File: src/rtl/display_scan_ctrl.sv
// Time-multiplexed scan controller for a 4-digit common-cathode display.
// Drives one shared BCD decoder, with frame-synchronous updates, blinking and leading-zero blanking.
module display_scan_ctrl #(
  parameter int SCAN_DIV     = 1000,
  parameter int GUARD        = 16,
  parameter int BLINK_FRAMES = 64
) (
  input  logic        clk,
  input  logic        reset,
  input  logic [15:0] digits_in,
  input  logic        load,
  input  logic [3:0]  blink_mask,
  input  logic        lz_suppress,
  output logic [3:0]  number,
  output logic [3:0]  digit_en,
  output logic        frame_start,
  output logic        load_ack
);

  localparam int TW = (SCAN_DIV > 1) ? $clog2(SCAN_DIV) : 1;
  localparam int BW = (BLINK_FRAMES > 1) ? $clog2(BLINK_FRAMES) : 1;

  logic [TW-1:0] tick_r;
  logic [1:0]    idx_r;
  logic [15:0]   staging_r;
  logic [15:0]   shadow_r;
  logic          pending_r;
  logic [BW-1:0] blink_cnt_r;
  logic          blink_on_r;

  logic          tick_wrap_s;
  logic          boundary_s;
  logic [3:0]    v_s;
  logic          dark_s;
  logic [3:0]    en_s;
  logic [3:0]    num_s;

  // Slot decode: current digit value, dark decision and next registered outputs
  always_comb begin
    tick_wrap_s = (tick_r == TW'(SCAN_DIV - 1));
    boundary_s  = tick_wrap_s && (idx_r == 2'd3);
    v_s         = shadow_r[{idx_r, 2'b00} +: 4];
    dark_s      = (v_s == 4'hA)
                | (blink_mask[idx_r] & ~blink_on_r)
                | (lz_suppress & (idx_r == 2'd3) & (v_s == 4'h0));
    en_s        = 4'b0000;
    num_s       = 4'hA;
    if (dark_s) begin
      num_s = 4'hA;
    end else begin
      num_s = v_s;
    end
    // The guard window keeps all cathodes off while the decoder settles on the new digit
    if ((tick_r >= TW'(GUARD)) && !dark_s) begin
      en_s = 4'b0001 << idx_r;
    end else begin
      en_s = 4'b0000;
    end
  end

  // Scan position counters: tick within the slot, idx across the four digits
  always_ff @(posedge clk) begin
    if (reset) begin
      tick_r <= '0;
      idx_r  <= 2'd0;
    end else if (tick_wrap_s) begin
      tick_r <= '0;
      idx_r  <= idx_r + 2'd1;
    end else begin
      tick_r <= tick_r + TW'(1);
    end
  end

  // Blink phase advances once per frame and flips after BLINK_FRAMES frames
  always_ff @(posedge clk) begin
    if (reset) begin
      blink_cnt_r <= '0;
      blink_on_r  <= 1'b1;
    end else if (boundary_s) begin
      if (blink_cnt_r == BW'(BLINK_FRAMES - 1)) begin
        blink_cnt_r <= '0;
        blink_on_r  <= ~blink_on_r;
      end else begin
        blink_cnt_r <= blink_cnt_r + BW'(1);
      end
    end
  end

  // Load handshake: staging collects loads, shadow only changes on the frame boundary
  always_ff @(posedge clk) begin
    if (reset) begin
      staging_r <= 16'hAAAA;
      shadow_r  <= 16'hAAAA;
      pending_r <= 1'b0;
    end else begin
      if (load) begin
        staging_r <= digits_in;
      end
      if (boundary_s) begin
        pending_r <= 1'b0;
        if (load) begin
          shadow_r <= digits_in;
        end else if (pending_r) begin
          shadow_r <= staging_r;
        end
      end else begin
        pending_r <= pending_r | load;
      end
    end
  end

  // Registered outputs towards the decoder and digit drivers
  always_ff @(posedge clk) begin
    if (reset) begin
      number      <= 4'hA;
      digit_en    <= 4'b0000;
      frame_start <= 1'b0;
      load_ack    <= 1'b0;
    end else begin
      number      <= num_s;
      digit_en    <= en_s;
      frame_start <= boundary_s;
      load_ack    <= boundary_s & (pending_r | load);
    end
  end

endmodule

File: config.mk
export PLATFORM = ihp-sg13g2
export DESIGN_NAME = display_scan_ctrl
export DESIGN_NICKNAME = d
export VERILOG_FILES = /design/src/rtl/display_scan_ctrl.sv
export SDC_FILE = /design/constraint.sdc
export NUM_CORES = 1
export LEC_CHECK = 0
export BUFFER_PORTS_ARGS = -buffer_cell sg13g2_buf_2
export CAP_MARGIN = 20
export CORE_ASPECT_RATIO = 0.6
export CORE_MARGIN = 20
export CORE_UTILIZATION = 30
export CTS_CLUSTER_DIAMETER = 100
export CTS_CLUSTER_SIZE = 7
export DETAILED_ROUTE_END_ITERATION = 10
export GPL_TIMING_DRIVEN = 0
export PLACE_DENSITY_LB_ADDON = 0.2
export SYNTH_ARGS = -nofsm -noshare
export SYNTH_HDL_FRONTEND = slang
export SYNTH_SLANG_ARGS = --single-unit
export TNS_END_PERCENT = 100
File: constraint.sdc
create_clock -name clk -period 1.69 [get_ports clk]
set_input_delay 0.338 -clock clk [delete_from_list [all_inputs] [get_ports clk]]
set_output_delay 0.338 -clock clk [all_outputs]
set_load 0.005 [all_outputs]
Word-level counts from Yosys, hierarchy flattened
Cells that the tools add are included.
{"block": "op_classes", "bitwise": 9, "shifts": 2, "n_eq_ne": 4, "n_reduce_logical": 11, "n_mux": 5, "n_lt_le_gt_ge": 2, "n_addsub": 3}
{"operator": "$mux 16", "count": 2}
{"operator": "$shiftx 16x5->4", "count": 1}
{"operator": "$add 10x1->10 const B", "count": 1}
{"operator": "$eq 10x10->1 const B", "count": 1}
{"operator": "$ge 10x5->1 const B", "count": 1}
{"operator": "$reduce_or 2->1", "count": 4}
{"operator": "$add 6x1->6 const B", "count": 1}
{"operator": "$eq 6x6->1 const B", "count": 1}
{"operator": "$mux 6", "count": 1}
{"operator": "$and 1x1->1", "count": 4}
{"operator": "$eq 4x4->1 const B", "count": 1}
{"operator": "$logic_not 4->1", "count": 1}
{"operator": "$reduce_and 2->1", "count": 2}
{"operator": "$shl 1x2->4 const A", "count": 1}
{"operator": "$lt 2x3->1 const B", "count": 1}
{"operator": "$or 1x1->1", "count": 3}
{"operator": "$add 2x1->2 const B", "count": 1}
{"operator": "$bmux 1 s2", "count": 1}
{"operator": "$eq 2x2->1 const B", "count": 1}
{"operator": "$logic_and 1x1->1", "count": 2}
{"operator": "$not 1->1", "count": 2}
{"operator": "$reduce_bool 2->1", "count": 1}
{"operator": "$logic_not 1->1", "count": 1}
{"operator": "$mux 1", "count": 1}
{"block": "totals", "in_bits": 24, "out_inout_bits": 10, "register_bits": 62, "wordCells": 47}

Depth between registers and ports, before layout
{"block": "logic_depth", "ltp_word": 9, "depth_mapped": 6, "mapped_depth_nobuf": 4}

Least setup slack after synthesis
OpenSTA, ideal clock, no wires.
{"block": "synth_timing", "kind": "flip-flop to flip-flop", "startpoint": "register idx_r[0]", "endpoint": "register digit_en[3]", "path_buffers": 1, "t_arrival_ps": 1056, "required_ps": 1551, "stages_incl_launch_ff": 6, "setup_time_ps": 139, "slack_ps": 495, "period_less_slack_ps": 1195, "cell_sequence": "dfrbpq_1 buf_16 mux2_1 a221oi_1 nand3_1 a221oi_1"}
{"block": "synth_via", "elab_chain_cells": 9, "word_cells_on_any_way": 16, "cone_classes": "2 x eq/ne; 2 x shift; 2 x mux; 6 x bitwise; 4 x reduce/logical"}
{"item": "start, declared", "line": "24", "rtl": "logic [1:0] idx_r;"}
{"item": "start signal, assigned", "line": "68", "rtl": "idx_r <= idx_r + 2'd1;"}
{"item": "parallel branches: the longest is 9 deep, another holds $shiftx 16x5->4"}
{"item": "end signal, assigned", "line": "121", "rtl": "digit_en <= en_s;"}
{"item": "end, declared", "line": "15", "rtl": "output logic [3:0] digit_en,"}
Parallel ways; which one is timed is not known. The select of a mux whose other input is x is not followed.
A chain may end at the register's enable or synchronous reset.

Worst setup path in the final report
{"block": "layout_timing", "startpoint": "register tick_r[7]", "endpoint": "register shadow_r[4]"}
{"block": "layout_via", "elab_chain_cells": 3}
{"item": "start, declared", "line": "23", "rtl": "logic [TW-1:0] tick_r;"}
{"item": "start signal, assigned", "line": "70", "rtl": "tick_r <= tick_r + TW'(1);"}
{"item": "$eq 10x10->1", "line": "40", "rtl": "tick_wrap_s = (tick_r == TW'(SCAN_DIV - 1));"}
{"item": "$logic_and 1x1->1", "line": "41", "rtl": "boundary_s = tick_wrap_s && (idx_r == 2'd3);"}
{"item": "$reduce_and 2->1 (no line)"}
{"item": "end signal, assigned", "line": "102", "rtl": "shadow_r <= digits_in;"}
{"item": "end signal, assigned", "line": "104", "rtl": "shadow_r <= staging_r;"}
{"item": "end, declared", "line": "26", "rtl": "logic [15:0] shadow_r;"}
Every way passes these cells.

==> results by group <==
Clock network
  • Clock insertion delay at the later pin of the skew report: 0.30 ns
  • Clk sinks: 62
  • H-tree levels: 4
  • TritonCTS Buffers: 17
  • Clk root buf: buf_8
  • CTS tree: done
  • CTS Buffer Depth: 2
  • Reg clk slew, reported paths: 0.03 ns
  • CTS Hold Bufs: 0

Placed design
  • GP Congestion: 0.485
  • HPWL reported at the end of detailed placement: 7420 um
  • Placed insts: 368
  • Buffers on Ports: 31

Critical path
  • Crit Path Max Fanout: 8
  • Setup CP Type: reg2reg
  • Crit end category: flop
  • CP required: 1.87 ns
  • Critical path's slowest cell: dfrbpq_1
  • Critical path, cell by cell: nand4_1, or4_1, or3_1, buf_2, buf_4, buf_1, mux2_1
  • Max incr delay on CP: 0.23 ns
  • Worst setup SP type: flop
  • Worst EP arrival: 1.68 ns

Final layout
  • Diode count: 0
  • Layout Nets: 416
  • Share of layout cells above drive strength 1: 14.3%
  • Syn-to-layout area delta: 30.9%
  • Final Core Density: 41.2%
  • Multi-input logic area: 2070 um2
  • Non-Filler Instances: 392
  • Fillers: 1028
  • Register Area: 3040 um2

Logic synthesis
  • #FFs+latches synth: 62
  • Yosys top cell by area: dfrbpq_1
  • Post-Synthesis Cells: 262
  • Synthesized area per cell: 20.2 um2
  • Seq/Total Area, Yosys: 57.3%
  • Top-count cell post-synth: dfrbpq_1
  • Yosys cell types: 30
  • Most used DFF post-synth: dfrbpq_1
  • Post-synth top cells: 62 x dfrbpq_1, 32 x mux2_1, 24 x nor2_1
  • Synth top area cells: dfrbpq_1 57%, mux2_1 11%, nor2_1 3.3%
  • Synthesized cell area: 5300 um2
  • Yosys warning count: 1
  • Share of the synthesized area in the top cell type: 57.3%

Timing
  • Slew @ Worst Pin: 0.305 ns
  • Final Cycle Share: 89.0%
  • Max-fanout violation count: 1
  • Final Hold Viols: 0
  • Peak Freq: 665 MHz
  • # setup viols final: 0
  • Final min period: 1.50 ns
  • Final Max Slew Viols: 0
  • Relative slew slack: 87.8%
  • Clock Skew: 0.00543 ns
  • Unrepaired setup endpoints after global routing: false

Routing
  • Pre-antenna DRT Iters: 4
  • DR WL/cell: 24.4 um
  • Metal4 routed WL: 27 um
  • Metal3 Routed Length: 4940 um
  • Initial DRC Count: 93
  • DRC: 0
  • Via count: 2023
  • Post-route antenna net violation count: 0
  • Metal2 WL: 4600 um
  • Total wire length: 9570 um
  • Vias per Instance: 5.16

Floorplanning
  • Die Wd: 212 um
  • Row count: 26
  • Io pins: 34
  • Core Region: 16800 um2
  • Chip height: 143 um
  • Initial core utilization: 31.5%
  • # Taps: 0
  • Total Die Area: 30300 um2

Pwr
  • Pwr Density: 580 nW/um2
  • VDD IR max: 5.04 mV
  • P_sw: 602 uW
  • Lkg Pwr: 0.661 uW
  • Comb pwr share: 2.6%
  • Internal Power: 3430 uW
  • Sequential share of power: 48.9%
  • Switching part of the total: 14.9%
  • Clock power frac: 48.5%

Outcome
  • Failing checks: fanout limit
  • Status: finished, violations left

GRT
  • Vias in the first global route: 2316
  • Antenna violations before repair: 0
  • Total grt overflow: 0
  • Largest net degree at the start of global routing: 17
  • All-Layer GR Usage: 4.59%
  • First-pass GRT wire length: 14900 um

Worst hold path
  • HP Class: in2reg

Flow run
  • Max-cap viol count: 0
## per-layer routing
metal | GRT usage (%) | share of wire (%) | vias up
Metal1 | - | - | 1138
Metal2 | 9.96 | 48 | 877
Metal3 | 8.55 | 52 | 8
Metal4 | 0 | 0.28 | 0
Metal5 | 0 | 0 | -
## final cells by class
| class | instances | area share, % |
|---|---|---|
| Sequential cell | 62 | 43.8 |
| Multi-Input combinational cell | 179 | 29.9 |
| Clock buffer | 17 | 10.8 |
| Tie cell | 62 | 6.48 |
| Timing Repair Buffer | 50 | 6.25 |
| Buffer | 16 | 2.35 |
| Inverter | 4 | 0.314 |
| Clock inverter | 2 | 0.157 |
## registers in the layout, summed over array words and instances (netlist names)
register and cells:
digit_en 4, load_ack 1, blink_on_r 1, idx_r 2, tick_r 10, frame_start 1, blink_cnt_r 6, pending_r 1
shadow_r 16, number 4, staging_r 16
## worst max-delay path: cells and delay by family (launching register included)
| family | cells | cell delay, ns |
|---|---|---|
| buf+inv | 3 | 0.45 |
| flops | 1 | 0.23 |
| mux | 1 | 0.18 |
| simple gates | 3 | 0.53 |
## per-stage QoR
step,setup TNS [ns],hold slack [ns],area [um2],setup WS [ns],power (uW)
floorplan,0,0.281,5750,0.495,2050
detailed placement,-0.896,0.300,6130,-0.262,2090
global placement,0,0.307,6030,0.120,2080
global route,0,0.245,6940,0.0694,4130
finish,0,0.243,6940,0.186,4030
CTS,0,0.231,6940,0.0672,4060
## power by group through the flow
stage / Clock (uW) / Combinational, uW / Sequential (uW)
3_5_place_dp: 0 / 103 / 1990
5_1_grt: 2040 / 119 / 1970
2_1_floorplan: 0 / 63.7 / 1980
4_1_cts: 1990 / 104 / 1970
3_3_place_gp: 0 / 96.9 / 1990
6_report: 1950 / 104 / 1970
## cell usage in the layout (no fill, tap or decap), drive strengths merged, types with 7 or more instances in the layout
cell / instances
nand2: 16
nand2b: 11
tiehi: 62
mux2: 32
nor2: 24
a21oi: 13
buf: 83
nand3: 7
nor2b: 13
xor2: 7
dfrbpq: 62
or2: 17
## final timing paths
path,startpoint,slack [ns],cells after the start,end
max,tick_r[7]$_SDFF_PP0_,0.19,7,shadow_r[4]$_SDFFE_PP0P_
min,digits_in[4],0.24,3,staging_r[4]$_SDFFE_PP0P_
max reg2reg,tick_r[7]$_SDFF_PP0_,0.19,7,shadow_r[4]$_SDFFE_PP0P_
min reg2reg,tick_r[0]$_SDFF_PP0_,0.31,1,tick_r[0]$_SDFF_PP0_
## logic make-up after synthesis
kind of cell	synth area share, %
compound gates	3.76
xor+xnor	2.74
buf+inv	3.49
flops	57.3
mux	13.8
other cells	0.137
simple gates	18.8
## timing repair
| action | in CTS | in global routing |
|---|---|---|
| setup buffers | 5 | 0 |
| setup endpoints to repair | 6 | 1 |
| pin swaps | 2 | 0 |
| hold endpoints to repair | 0 | 0 |
| resized for setup | 0 | 1 |
Power figures use the tool's default switching activity.
